**config.mk**
```make
export PLATFORM = ihp-sg13g2
export DESIGN_NAME = seven_seg_scan_driver
export DESIGN_NICKNAME = d
export VERILOG_FILES = /design/src/rtl/seven_seg_pkg.sv /design/src/rtl/seven_seg_font.sv /design/src/rtl/seven_seg_scan_driver.sv
export SDC_FILE = /design/constraint.sdc
export NUM_CORES = 1
export LEC_CHECK = 0
export ABC_AREA = 1
export BUFFER_PORTS_ARGS = -buffer_cell sg13g2_buf_2
export CAP_MARGIN = 5
export CORE_UTILIZATION = 60
export CTS_CLUSTER_DIAMETER = 100
export DETAILED_ROUTE_END_ITERATION = 10
export GPL_ROUTABILITY_DRIVEN = 0
export PLACE_DENSITY = 0.89
export SLEW_MARGIN = 20
export SYNTH_ARGS = -nofsm -noshare
export SYNTH_HDL_FRONTEND = slang
export SYNTH_SLANG_ARGS = --single-unit
```
**constraint.sdc**
```tcl
create_clock -name clk -period 4.82 [get_ports clk]
set_input_delay 0.482 -clock clk [delete_from_list [all_inputs] [get_ports clk]]
set_output_delay 0.482 -clock clk [all_outputs]
set_load 0.01 [all_outputs]
```
**src/rtl/seven_seg_pkg.sv**
```systemverilog
// Shared constants and hex font for the seven-segment scan driver.
// Segment bit order is gfedcba (bit0 = a), active-high.
package seven_seg_pkg;

  localparam int SEG_W = 7;

  localparam logic [SEG_W-1:0] FONT [16] = '{
    7'h3F, 7'h06, 7'h5B, 7'h4F,
    7'h66, 7'h6D, 7'h7D, 7'h07,
    7'h7F, 7'h6F, 7'h77, 7'h7C,
    7'h39, 7'h5E, 7'h79, 7'h71
  };

  function automatic logic [SEG_W-1:0] hex_to_seg(input logic [3:0] nib);
    return FONT[nib];
  endfunction

endpackage

```
**src/rtl/seven_seg_font.sv**
```systemverilog
// Combinational hex nibble to active-high gfedcba segment decoder.
module seven_seg_font
  import seven_seg_pkg::*;
(
  input  logic [3:0]       nibble,
  output logic [SEG_W-1:0] seg
);

  assign seg = hex_to_seg(nibble);

endmodule

```
**src/rtl/seven_seg_scan_driver.sv**
```systemverilog
// Multiplexed seven-segment scan driver with frame-synchronous display update.
// Optional leading-zero blanking is enabled by defining SEVEN_SEG_LZB_EN.
module seven_seg_scan_driver
  import seven_seg_pkg::*;
#(
  parameter int NUM_DIGITS     = 4,
  parameter int SCAN_DIV       = 50000,
  parameter int SEG_ACTIVE_LOW = 0,
  parameter int AN_ACTIVE_LOW  = 1
) (
  input  logic                    clk,
  input  logic                    reset,
  input  logic                    load,
  input  logic [4*NUM_DIGITS-1:0] value,
  input  logic [NUM_DIGITS-1:0]   dp_in,
  input  logic                    blank,
  output logic [SEG_W-1:0]        seg,
  output logic                    dp,
  output logic [NUM_DIGITS-1:0]   an,
  output logic                    frame_tick
);

  localparam int VAL_W = 4 * NUM_DIGITS;
  localparam int PRE_W = (SCAN_DIV > 1) ? $clog2(SCAN_DIV) : 1;
  localparam int IDX_W = (NUM_DIGITS > 1) ? $clog2(NUM_DIGITS) : 1;

  localparam logic [PRE_W-1:0]      PRE_LAST = PRE_W'(SCAN_DIV - 1);
  localparam logic [IDX_W-1:0]      IDX_LAST = IDX_W'(NUM_DIGITS - 1);
  localparam logic [SEG_W-1:0]      SEG_OFF  = (SEG_ACTIVE_LOW != 0) ? '1 : '0;
  localparam logic                  DP_OFF   = (SEG_ACTIVE_LOW != 0);
  localparam logic [NUM_DIGITS-1:0] AN_OFF   = (AN_ACTIVE_LOW != 0) ? '1 : '0;

  logic [PRE_W-1:0]      presc;
  logic [IDX_W-1:0]      digit_idx;
  logic                  scan_wrap;
  logic                  frame_wrap;

  logic [VAL_W-1:0]      shadow_val;
  logic [NUM_DIGITS-1:0] shadow_dp;
  logic [VAL_W-1:0]      disp_val;
  logic [NUM_DIGITS-1:0] disp_dp;
  logic                  pending;

  logic [3:0]            sel_nib;
  logic                  sel_dp;
  logic                  sel_blank;
  logic [NUM_DIGITS-1:0] an_raw;
  logic [NUM_DIGITS-1:0] lead_blank;
  logic [SEG_W-1:0]      font_seg;
  logic [SEG_W-1:0]      seg_raw;

  assign scan_wrap  = (presc == PRE_LAST);
  assign frame_wrap = scan_wrap && (digit_idx == IDX_LAST);

  always_ff @(posedge clk or posedge reset) begin
    if (reset) begin
      presc     <= '0;
      digit_idx <= '0;
    end else if (scan_wrap) begin
      presc     <= '0;
      digit_idx <= (digit_idx == IDX_LAST) ? '0 : digit_idx + 1'b1;
    end else begin
      presc     <= presc + 1'b1;
    end
  end

  // The display register only changes at the frame wrap so a frame never mixes old and new digits.
  always_ff @(posedge clk or posedge reset) begin
    if (reset) begin
      shadow_val <= '0;
      shadow_dp  <= '0;
      disp_val   <= '0;
      disp_dp    <= '0;
      pending    <= 1'b0;
    end else begin
      if (load) begin
        shadow_val <= value;
        shadow_dp  <= dp_in;
      end
      if (frame_wrap && pending) begin
        disp_val <= shadow_val;
        disp_dp  <= shadow_dp;
      end
      if (load) begin
        pending <= 1'b1;
      end else if (frame_wrap) begin
        pending <= 1'b0;
      end
    end
  end

`ifdef SEVEN_SEG_LZB_EN
  // A digit is blanked when it and every more significant nibble are zero.
  always_comb begin
    lead_blank = '0;
    for (int i = 1; i < NUM_DIGITS; i++) begin
      lead_blank[i] = 1'b1;
      for (int j = i; j < NUM_DIGITS; j++) begin
        if (disp_val[4*j +: 4] != 4'h0) begin
          lead_blank[i] = 1'b0;
        end
      end
    end
  end
`else
  assign lead_blank = '0;
`endif

  always_comb begin
    sel_nib   = '0;
    sel_dp    = 1'b0;
    sel_blank = 1'b0;
    an_raw    = '0;
    for (int i = 0; i < NUM_DIGITS; i++) begin
      if (digit_idx == IDX_W'(i)) begin
        sel_nib   = disp_val[4*i +: 4];
        sel_dp    = disp_dp[i];
        sel_blank = lead_blank[i];
        an_raw[i] = 1'b1;
      end
    end
  end

  seven_seg_font u_font (
    .nibble (sel_nib),
    .seg    (font_seg)
  );

  assign seg_raw = sel_blank ? '0 : font_seg;

  // Polarity is applied only here; everything upstream is active-high.
  always_ff @(posedge clk or posedge reset) begin
    if (reset) begin
      seg        <= SEG_OFF;
      dp         <= DP_OFF;
      an         <= AN_OFF;
      frame_tick <= 1'b0;
    end else begin
      seg        <= (SEG_ACTIVE_LOW != 0) ? ~seg_raw : seg_raw;
      dp         <= (SEG_ACTIVE_LOW != 0) ? ~sel_dp : sel_dp;
      if (blank) begin
        an <= AN_OFF;
      end else begin
        an <= (AN_ACTIVE_LOW != 0) ? ~an_raw : an_raw;
      end
      frame_tick <= frame_wrap;
    end
  end

endmodule

```
# After elaboration in Yosys (flattened, before gate mapping)
# Memory sizes are Yosys's and may differ from the RTL's. A register that Yosys moved wholly into a read port is not among the register bits.
# Cells that the tools add are included.
# word_totals
reg_bits,65
rom_bits,112
inputBits,24
out_inout_bits,13
word_cells,40
memories,1
# op_classes
addsub,2
n_eq_ne,4
n_mux,17
bitwise,2
reduce_logical,4
# memory_table
name,depth,width,rd,rd_ports_with_merged_regs,wr,line,text
(name not given),16,7,1,1,0,seven_seg_pkg.sv:15,return FONT[nib];
# op_table
op,count
$mux W4,5
$add A16 B1 Y16 const B,1
$eq A16 B16 Y1 const B,1
$mux W16,1
$mux W1,10
$not A4 Y5,1
$eq A2 B2 Y1 const B,2
$not A4 Y4,1
$add A2 B1 Y2 const B,1
$eq A2 B1 Y1 const B,1
$logic_and A1 B1 Y1,2
$logic_not A2 Y1,1
$mux W2,1
$reduce_bool A2 Y1,1

# Depth between registers and ports, before layout
# Gate-level depths: netlist (run 1).
# depth
depth_word,6
ltp_mapped,13
ltp_nobuf,12

# By module
# From an unflattened synthesis (run 1), not the netlist that was laid out.
# unflattened
cells_unflattened,310
area_unflattened_um2,5482.8
# by_module_without_submodules
mod,n_inst,cells_each,area_each_um2,seq_area_each_um2
seven_seg_scan_driver,1,276,5194.3,3527.2
seven_seg_font,1,34,288.5,0.0

# Worst setup path before layout (run 1)
# No wires, ideal clock.
# synth_path
path_type,flip-flop to flip-flop
start,reg presc[0]
end,reg presc[15]
setup_time_ns,0.119
arrival_ns,1.278
required_ns,4.701
slack_ns,3.422
stages_incl_launch_ff,10
n_path_buf,0
period_less_slack_ns,1.398
path_cell_list,dfrbpq_1 -> nand2_2 -> nor3_2 -> nand4_1 -> nor3_2 -> nand4_1 -> nor3_2 -> nand2_2 -> nand2_2 -> nor2b_2
# synth_between
elab_chain_len,2
elab_cells_between_ends,3
classes_between,1 x add/sub; 1 x eq/ne; 1 x mux
# synth_lines
item,line,text
start: declaration,seven_seg_scan_driver.sv:33,logic [PRE_W-1:0] presc;
start signal: assignment,seven_seg_scan_driver.sv:63,presc <= presc + 1'b1;
$add A16 B1 Y16 / $eq A16 B16 Y1 (equally long branches),"seven_seg_scan_driver.sv:63, seven_seg_scan_driver.sv:52",
$mux W16 (*),seven_seg_scan_driver.sv:59,end else if (scan_wrap) begin
# Mark *: on every way between the ends. The rest lies on a longest branch, timed or not.
# A chain may end at the register's enable or synchronous reset.

# Worst setup path in the final report (run 1)
# layout_path
start,reg presc[0]
end,reg disp_val[8]
# layout_between
elab_chain_len,3
# layout_lines
item,line,text
$eq A16 B16 Y1,seven_seg_scan_driver.sv:52,assign scan_wrap = (presc == PRE_LAST);
$logic_and A1 B1 Y1,seven_seg_scan_driver.sv:53,assign frame_wrap = scan_wrap && (digit_idx == IDX_LAST);
via frame_wrap,seven_seg_scan_driver.sv:36,logic frame_wrap;
$logic_and A1 B1 Y1,seven_seg_scan_driver.sv:80,if (frame_wrap && pending) begin
end signal: assignment,seven_seg_scan_driver.sv:81,disp_val <= shadow_val;
end: declaration,seven_seg_scan_driver.sv:40,logic [VAL_W-1:0] disp_val;
# The timed path passes the listed nets, and every way through them passes these cells.

==> results of run 1 <==
## flip-flops by register name, indices dropped and copies added, names as in the netlist
register	flops
presc	16
disp_val	16
digit_idx	2
seg	7
shadow_dp	4
pending	1
disp_dp	4
shadow_val	16
frame_tick	1
an	4
dp	1
## synth_stat cells
library cell,n
nor2b_2,1
buf_1,10
nand4_1,3
and2_1,1
and3_1,1
dfrbpq_1,72
nand2_1,64
o21ai_1,48
nor2b_1,2
nor4_1,1
xnor2_1,5
a22oi_1,8
nor2_1,20
nand2_2,3
nor3_2,3
inv_1,52
nand3_1,4
a21oi_1,7
nand2b_1,2
xor2_1,2
nor3_1,9
## layer usage
| metal | GRT usage [%] | routed length [um] | vias up |
|---|---|---|---|
| Metal1 | - | - | 1213 |
| Metal2 | 19.6 | 4570 | 965 |
| Metal3 | 10.5 | 3280 | 81 |
| Metal4 | 0.0818 | 409 | 0 |
| Metal5 | 0 | 0 | - |
## layout make-up
type                       count  area (um2)
sequential                    72        3530
timing repair buffer          59         494
inverter                      52         283
clock buffer                  17         392
fill                         355        2270
clock inverter                 8        43.5
multi-input combinational    184        1610
## cell usage in the layout (no fill, tap or decap), drive strengths merged
| cell type | n |
|---|---|
| buf | 76 |
| dfrbpq | 72 |
| nand2 | 67 |
| inv | 60 |
| o21ai | 48 |
| nor2 | 20 |
| nor3 | 12 |
| a22oi | 8 |
| a21oi | 7 |
| xnor2 | 5 |
| nand3 | 4 |
| nand4 | 3 |
| nor2b | 3 |
| nand2b | 2 |
| xor2 | 2 |
| nor4 | 1 |
| and3 | 1 |
| and2 | 1 |
## metrics by stage
| stage | setup WS, ns | util [%] | area [um2] |
|---|---|---|---|
| after floorplan | 2.88 | - | 5490 |
| after global placement | 3.03 | 68.6 | 5910 |
| after detailed placement | 2.94 | 68.6 | 5910 |
| after CTS | 3.02 | 73.7 | 6350 |
| after global routing | 2.80 | 73.7 | 6350 |
| final | 3.04 | 73.7 | 6350 |
## power groups by stage
| stage | Combinational, mW | Clock, mW | Sequential [mW] |
|---|---|---|---|
| after floorplan | 0.0183 | 0 | 0.821 |
| after global placement | 0.0308 | 0 | 0.819 |
| after detailed placement | 0.0327 | 0 | 0.820 |
| after CTS | 0.0330 | 0.420 | 0.812 |
| after global routing | 0.0372 | 0.446 | 0.812 |
| final | 0.0326 | 0.411 | 0.812 |
## path summary, 6_finish.rpt
path / from / end / slack (ns) / cells after the start
worst min-delay path: presc[2] / presc[2] / 0.29 / 1
worst max register to register: presc[0] / disp_val[8] / 3.04 / 8
worst max-delay path: presc[0] / disp_val[8] / 3.04 / 8
max in group asynchronous: reset / presc[2] / 3.29 / 7
min in group asynchronous: reset / disp_dp[1] / 0.43 / 2
worst min register to register: presc[2] / presc[2] / 0.29 / 1
## worst reg2reg max path: stages (launching register included)
cell and delay, ns:
dfrbpq_1 0.21, nand2_2 0.09, nor3_2 0.15, nand4_1 0.33, nor2_1 0.17, nand2_1 0.23
buf_1 0.19, buf_1 0.16, o21ai_1 0.11
## logic make-up (layout without fill, tap and decap cells)
group | count (synthesis) | in the layout | share of synthesized area (%)
flops | 72 | 72 | 64.2
simple gates | 114 | 114 | 16.8
buf+inv | 62 | 136 | 6.47
compound gates | 63 | 63 | 10.7
xor+xnor | 7 | 7 | 1.85
==> flow_summary_export.csv, run 1 <==
group,metric,value,unit
grt,grt_overflow,0,
critical_path,cp_cell_sequence,"nand2_2 -> nor3_2 -> nand4_1 -> nor2_1 -> nand2_1 -> buf_1 -> buf_1 -> o21ai_1",
grt,antenna_found_initial,0,
timing,period_needed,1.78,ns
route,drc_errors,0,
yosys,synth_cell_types,21,
yosys,syn_area,0.00549,mm2
finish,layout.cells.non_filler,392,
placed_design,dp_hpwl,6280,um
cts,cts_resized,0,
floorplanning,initial_core_util,63.7,%
power,power.internal,1.08,mW
outcome,outcome,"complete, but fails checks",
finish,antenna_cells,0,
yosys,avgSynthCellArea,17.3,um2
timing,rsz0062_at_grt,"false",
floorplanning,pin_count,37,
floorplanning,fp-row-count,24,
grt,grt_max_degree,17,
cts,insertion_delay,0.34,ns
grt,grt_pass1_wl,13800,um
route,first_pass_iters,4,
yosys,yosysTopAreaCell,"dfrbpq_1",
timing,fmax,561,MHz
route,wl,8260,um
critical_path,path_delay_family,"simple AND/OR/NAND/NOR gates",
cts,clockRootBuffer,"buf_4",
cts,cts_buffers,17,
placed_design,place_inst,367,
power,worst_ir_drop_vdd,2.38,mV
yosys,synth_nets,342,
timing,setup_viol,0,
critical_path,worstSetupPathType,"reg2reg",
yosys,synth_top_cell_area_share,64.2,%
finish,area_delta_synth_final,15.6,%
yosys,synth_warnings,1,
timing,finalSetupTns,0,ns
power,seq_power_share,64.7,%
flow_run,cap_viol_max_count,0,
timing,hold_viol,0,
power,power.leakage,187,nW
grt,first_global_vias,2307,
yosys,seq_area_frac_synth,64.2,%
power,power.total,1.26,mW
floorplanning,tap_cells,0,
timing,max_slew_margin,87.9,%
hold_path,hp-class,"reg2reg",
yosys,syn_inst,318,
critical_path,cp_data_required_time,5.02,ns
timing,tightest_slew,0.305,ns
floorplanning,die-height,131,um
floorplanning,core-area,0.00862,mm2
power,power_density,198,mW/mm2
critical_path,start_kind,"flop",
power,power_frac_clock,32.7,%
cts,clockBufferDepth,2,
timing,fin_crit_sh,37.0,%
cts,cts_tree,"done",
critical_path,path_common_cell,"buf_1",
critical_path,worstSetupEndpointType,"flop",
critical_path,path_buf_inv,2,
timing,drv_fanout,1,
route,ant_nets,0,
yosys,ys_ff_latch,72,
finish,nets,410,
timing,drv_slew,0,
critical_path,path_max_fanout,8,
cts,cts_hold_buffers,0,
floorplanning,die_x,131,um
cts,clock_sinks,72,
timing,hold-worst-slack,0.286,ns
power,comb_power_share,2.6,%
finish,drive_above_1_share,15.3,%
timing,clock_skew,0.0106,ns
grt,grt_use_total,7.24,%
critical_path,cp.arrival,1.98,ns
cts,path_clk_slew,0.03,ns
route,drt_iter0_drc,142,
route,vias,2259,
power,p_sw,179,uW
route,vias_per_cell,5.76,
cts,h-tree-depth,4,
placed_design,portBuffers,36,
yosys,yosys-top-cells-area,"dfrbpq_1 64%, nand2_1 8.5%, o21ai_1 7.9%",
outcome,violations,"max-fanout violations",
floorplanning,design.die.area,0.0171,mm2
critical_path,crit_path_max_incr_delay,0.33,ns
critical_path,crit_path_top_delay_cell,"nand4_1",
power,p_sw_share,14.3,%
cts,postCtsSetupBuffers,0,
route,wire_per_inst,21.1,um
No activity file was read; power rests on OpenSTA's default activity.
==> inputs of run 2 (changes only) <==
--- a/config.mk
+++ b/config.mk
@@ -8,11 +8,11 @@
 export ABC_AREA = 1
 export BUFFER_PORTS_ARGS = -buffer_cell sg13g2_buf_2
 export CAP_MARGIN = 5
-export CORE_UTILIZATION = 60
+export CORE_UTILIZATION = 51
 export CTS_CLUSTER_DIAMETER = 100
 export DETAILED_ROUTE_END_ITERATION = 10
 export GPL_ROUTABILITY_DRIVEN = 0
-export PLACE_DENSITY = 0.89
+export PLACE_DENSITY = 0.81
 export SLEW_MARGIN = 20
 export SYNTH_ARGS = -nofsm -noshare
 export SYNTH_HDL_FRONTEND = slang
==> constraint.sdc (replaced) <==
create_clock -name clk -period 1.5 [get_ports clk]
set_input_delay 0.15 -clock clk [delete_from_list [all_inputs] [get_ports clk]]
set_output_delay 0.15 -clock clk [all_outputs]
set_load 0.01 [all_outputs]
==> run 2 against run 1 <==
Against the previous run: the flow still finishes with violations (max-fanout violations); critical path depth increased by 1; worst hold slack got worse by 0.27 ns; global-route usage down 0.60 points; critical endpoint is now presc[15]; largest cell class unchanged.
==> flow_summary_export.csv, run 2 (synthesis gave the netlist of run 1 again) <==
group,metric,value,unit
placed_design,dp_hpwl,6120,um
timing,hold_viol,0,
finish,area_delta_synth_final,25.0,%
placed_design,portBuffers,36,
cts,clockRootBuffer,"buf_4",
hold_path,hp-class,"in2reg",
route,ant_nets,0,
power,seq_power_share,63.9,%
outcome,outcome,"complete, but fails checks",
power,power.leakage,272,nW
critical_path,worstSetupEndpointType,"flop",
cts,insertion_delay,0.33,ns
power,comb_power_share,3.6,%
timing,setup_viol,0,
power,power.internal,3.49,mW
route,wl_metal2,4800,um
finish,drive_above_1_share,15.7,%
route,drt_iter0_drc,140,
route,first_pass_iters,4,
cts,clock_sinks,72,
cts,path_clk_slew,0.03,ns
flow_run,cap_viol_max_count,0,
timing,max_slew_margin,90.6,%
floorplanning,core-area,0.0105,mm2
power,power_frac_clock,32.5,%
floorplanning,die-height,139,um
timing,rsz0062_at_grt,"true",
finish,mostFrequentLayoutCells,"69 x dfrbpq_1, 64 x nand2_1, 58 x inv_1, 48 x o21ai_1, 39 x buf_1",
finish,utilization,65.2,%
route,wire_per_inst,20.0,um
finish,layout_commonest_cell,"dfrbpq_1",
timing,drv_slew,0,
power,p_sw,592,uW
grt,grt_max_degree,17,
grt,first_global_vias,2430,
floorplanning,fp-row-count,27,
floorplanning,tap_cells,0,
critical_path,path_max_fanout,4,
route,vias,2379,
floorplanning,pin_count,37,
power,p_sw_share,14.5,%
finish,nFillCells,526,
timing,period_needed,1.43,ns
grt,grt_overflow,0,
timing,fin_crit_sh,95.2,%
timing,finalSetupTns,0,ns
outcome,violations,"max-fanout violations",
power,worst_ir_drop_vdd,7.85,mV
grt,antenna_found_initial,0,
critical_path,worstSetupPathType,"reg2reg",
timing,drv_fanout,1,
route,metal4_length,395,um
critical_path,cp_data_required_time,1.71,ns
floorplanning,die_x,139,um
cts,h-tree-depth,4,
timing,final.setup.worst_slack,0.0726,ns
finish,nets,450,
floorplanning,design.die.area,0.0193,mm2
route,drc_errors,0,
timing,tightest_slew,0.235,ns
critical_path,start_kind,"flop",
grt,grt_use_total,6.64,%
finish,top_regs,"disp_val x16, presc x16, shadow_val x16",
critical_path,cp.arrival,1.64,ns
finish,antenna_cells,0,
grt,grt_pass1_wl,14400,um
cts,cts_tree,"done",
floorplanning,initial_core_util,52.2,%
power,power.total,4.09,mW
placed_design,place_ws,0.0696,ns
timing,clock_skew,0.00591,ns
route,wl,8650,um
cts,clockBufferDepth,2,
power,power_density,595,mW/mm2
timing,fmax,701,MHz
route,wl_metal3,3450,um
cts,cts_buffers,17,
route,vias_per_cell,5.51,
## run 2: changes by cell type in the layout (fill, tap and decap cells not counted)
cell,previous run,this run
nor2_2,0,2
inv_1,60,58
dfrbpq_2,0,3
inv_2,0,2
dfrbpq_1,72,69
dlygate4sd3_1,0,23
nor2_1,20,18
buf_2,36,37
buf_1,23,39
## run 2: cell type report
class / count / area, um2 / share of cell area, %
multi-input cells: 184 / 1620 / 23.6
clock buffers: 17 / 392 / 5.71
inverters: 52 / 287 / 4.17
flip-flops and latches: 72 / 3530 / 51.4
clock inverters: 8 / 43.5 / 0.634
repair buffers: 99 / 994 / 14.5
## run 2: final timing paths
check | start | endpoint | slack [ns] | cells past startpoint
worst max-delay path | presc[1] | presc[15] | 0.07 | 9
worst min-delay path | load | shadow_val[9] | 0.02 | 3
worst max register to register | presc[1] | presc[15] | 0.07 | 9
worst min register to register | presc[7] | presc[7] | 0.29 | 1
max in group asynchronous | reset | disp_val[11] | 0.90 | 4
min in group asynchronous | reset | shadow_dp[0] | 0.08 | 2
## run 2: critical path: stages (launching register included)
cell and delay (ns):
dfrbpq_2 0.19, nand2_2 0.07, nor3_2 0.12, nand4_1 0.18
nor3_2 0.16, nand4_1 0.18, nor3_2 0.18, nand2_2 0.10
nand2_2 0.04, nor2b_2 0.09
## run 2: repair_timing
item / in CTS / in global routing
hold buffers: 23 / 0
gates resized for setup: 0 / 6
setup endpoints to repair: 0 / 4
hold endpoints to repair: 24 / 0
setup buffers: 0 / 9
## run 2: metrics by stage
step | cell area [um2] | hold slack (ns) | std cells
2_1_floorplan | 5500 | 0.205 | 318
3_3_place_gp | 5980 | 0.267 | 375
3_5_place_dp | 5980 | 0.276 | 375
4_1_cts | 6790 | 0.00199 | 423
5_1_grt | 6870 | 0.0100 | 432
6_report | 6870 | 0.0195 | 432
## run 2: power by group through the flow
| stage | sequential, mW | combinational, mW | clock (mW) |
|---|---|---|---|
| after floorplan | 2.63 | 0.0588 | 0 |
| after global routing | 2.61 | 0.163 | 1.43 |
| final | 2.61 | 0.146 | 1.33 |
| after detailed placement | 2.63 | 0.106 | 0 |
| after CTS | 2.61 | 0.145 | 1.35 |
| after global placement | 2.63 | 0.101 | 0 |
## run 2: per-layer routing
layer | track usage, % | part of all wire, % | vias to the layer above
Metal5 | 0 | 0 | -
Metal3 | 9.50 | 40 | 55
Metal4 | 0.243 | 4.6 | 0
Metal1 | - | - | 1294
Metal2 | 17.9 | 56 | 1030
==> inputs of run 3 (changes only) <==
==> constraint.sdc (replaced) <==
create_clock -name clk -period 1.5 [get_ports clk]
set_input_delay 0.45 -clock clk [delete_from_list [all_inputs] [get_ports clk]]
set_output_delay 0.45 -clock clk [all_outputs]
set_load 0.01 [all_outputs]
==> run 3 against run 2 <==
Against the previous run: the run still ends with max-fanout violations unresolved; sequential power hardly changed; core utilization is 3.2 points lower; clock skew is 0.0082 ns higher; non-clock buffer count is 23 lower; clock power hardly changed; highest routed layer unchanged; critical path type unchanged; count of clock-buffer cells in the layout stayed put; routed wire length is 4.2% lower.
==> flow_summary_export.csv, run 3 (synthesis gave the netlist of run 1 again) <==
group,metric,value,unit
route,vias,2237,
route,wire_per_inst,20.2,um
route,drc_errors,0,
cts,clockBufferDepth,2,
floorplanning,fp-row-count,27,
placed_design,portBuffers,36,
route,first_pass_iters,4,
route,wl,8280,um
finish,mostFrequentLayoutCells,"69 x dfrbpq_1, 63 x nand2_1, 58 x inv_1, 48 x o21ai_1, 40 x buf_2",
grt,grt_max_degree,17,
finish,antenna_cells,0,
grt,antenna_found_initial,0,
cts,clockRootBuffer,"buf_4",
finish,top_regs,"disp_val x16, presc x16, shadow_val x16",
floorplanning,initial_core_util,52.2,%
power,power.total,4.05,mW
floorplanning,design.die.area,0.0193,mm2
flow_run,cap_viol_max_count,0,
outcome,outcome,"complete, but fails checks",
grt,first_global_vias,2279,
critical_path,path_max_fanout,4,
timing,clock_skew,0.0141,ns
route,wl_metal3,3430,um
floorplanning,die_x,139,um
timing,max_slew_margin,90.2,%
placed_design,dp_hpwl,6390,um
route,ant_nets,0,
finish,drive_above_1_share,18.3,%
power,power_density,620,mW/mm2
timing,period_needed,1.48,ns
grt,grt_use_total,6.15,%
cts,path_clk_slew,0.03,ns
cts,insertion_delay,0.34,ns
finish,nFillCells,545,
route,wl_metal2,4760,um
route,drt_iter0_drc,113,
critical_path,worstSetupEndpointType,"flop",
critical_path,r2r-start,"presc[1]",
timing,drv_slew,0,
floorplanning,core-area,0.0105,mm2
hold_path,hp-class,"in2reg",
timing,hold_viol,0,
cts,cts_hold_buffers,0,
floorplanning,tap_cells,0,
timing,rsz0062_at_grt,"true",
floorplanning,die-height,139,um
critical_path,startpoint,"presc[1]",
cts,cts_tree,"done",
critical_path,start_kind,"flop",
critical_path,worstSetupPathType,"reg2reg",
finish,layout_commonest_cell,"dfrbpq_1",
power,worst_ir_drop_vdd,5.41,mV
timing,hold-worst-slack,0.253,ns
hold_path,min_from,"blank",
power,power.leakage,285,nW
finish,nets,427,
timing,setup_viol,0,
grt,grt_pass1_wl,13300,um
cts,clock_sinks,72,
route,vias_per_cell,5.47,
critical_path,cp_data_required_time,1.71,ns
timing,fin_crit_sh,98.7,%
cts,h-tree-depth,4,
outcome,violations,"max-fanout violations",
timing,drv_fanout,1,
route,metal4_length,96,um
finish,area_delta_synth_final,18.9,%
grt,grt_overflow,0,
cts,cts_buffers,17,
timing,fmax,675,MHz
timing,tightest_slew,0.245,ns
floorplanning,pin_count,37,
critical_path,cp.arrival,1.69,ns
## run 3: stage by stage
| step | TNS, ns | setup slack, ns | utilization, % | std cells | area, um2 |
|---|---|---|---|---|---|
| global route | -0.308 | -0.116 | 62.0 | 409 | 6530 |
| finish | 0 | 0.0196 | 62.0 | 409 | 6530 |
| floorplan | 0 | 0.102 | - | 318 | 5500 |
| global placement | 0 | 0.178 | 57.2 | 377 | 6030 |
| CTS | 0 | 0.0737 | 61.3 | 402 | 6460 |
| detailed placement | 0 | 0.0849 | 57.2 | 377 | 6030 |
## run 3: what timing repair did
item                       in CTS  in global routing
resized for setup               0                  8
setup endpoints to repair       0                  4
setup buffers                   0                  7
## run 3: path summary, 6_finish.rpt
path	to	slack (ns)	cells past startpoint
setup reg to reg	presc[15]	0.02	9
max in group asynchronous	shadow_val[7]	0.71	4
setup / recovery	presc[15]	0.02	9
min in group asynchronous	shadow_val[4]	0.39	2
hold reg to reg	presc[1]	0.28	1
hold / removal	an[0]	0.25	2
## run 3: layout make-up
class / count / area, um2 / area share, %
multi-input cells: 184 / 1620 / 24.8
clock buffers: 17 / 392 / 6.00
inverters: 52 / 287 / 4.39
clock inverters: 8 / 43.5 / 0.667
flip-flops and latches: 72 / 3530 / 54.1
repair buffers: 76 / 655 / 10.0
## run 3: routing by layer
layer / GRT usage [%] / vias to the layer above / share of wire, %
Metal5: 0 / - / 0
Metal1: - / 1258 / -
Metal4: 0 / 0 / 1.2
Metal3: 9.04 / 27 / 41
Metal2: 16.5 / 952 / 57
## run 3: power breakdown
group | switching, mW | internal (mW)
clock | 0.510 | 0.819
sequential | 0.00685 | 2.60
combinational | 0.0679 | 0.0413
## run 3: critical path, stage by stage (launching register included)
cell and delay (ns):
dfrbpq_2 0.20, nand2_2 0.07, nor3_2 0.14, nand4_1 0.18
nor3_2 0.16, nand4_1 0.19, nor3_2 0.20, nand2_2 0.09
nand2_2 0.04, nor2b_2 0.09
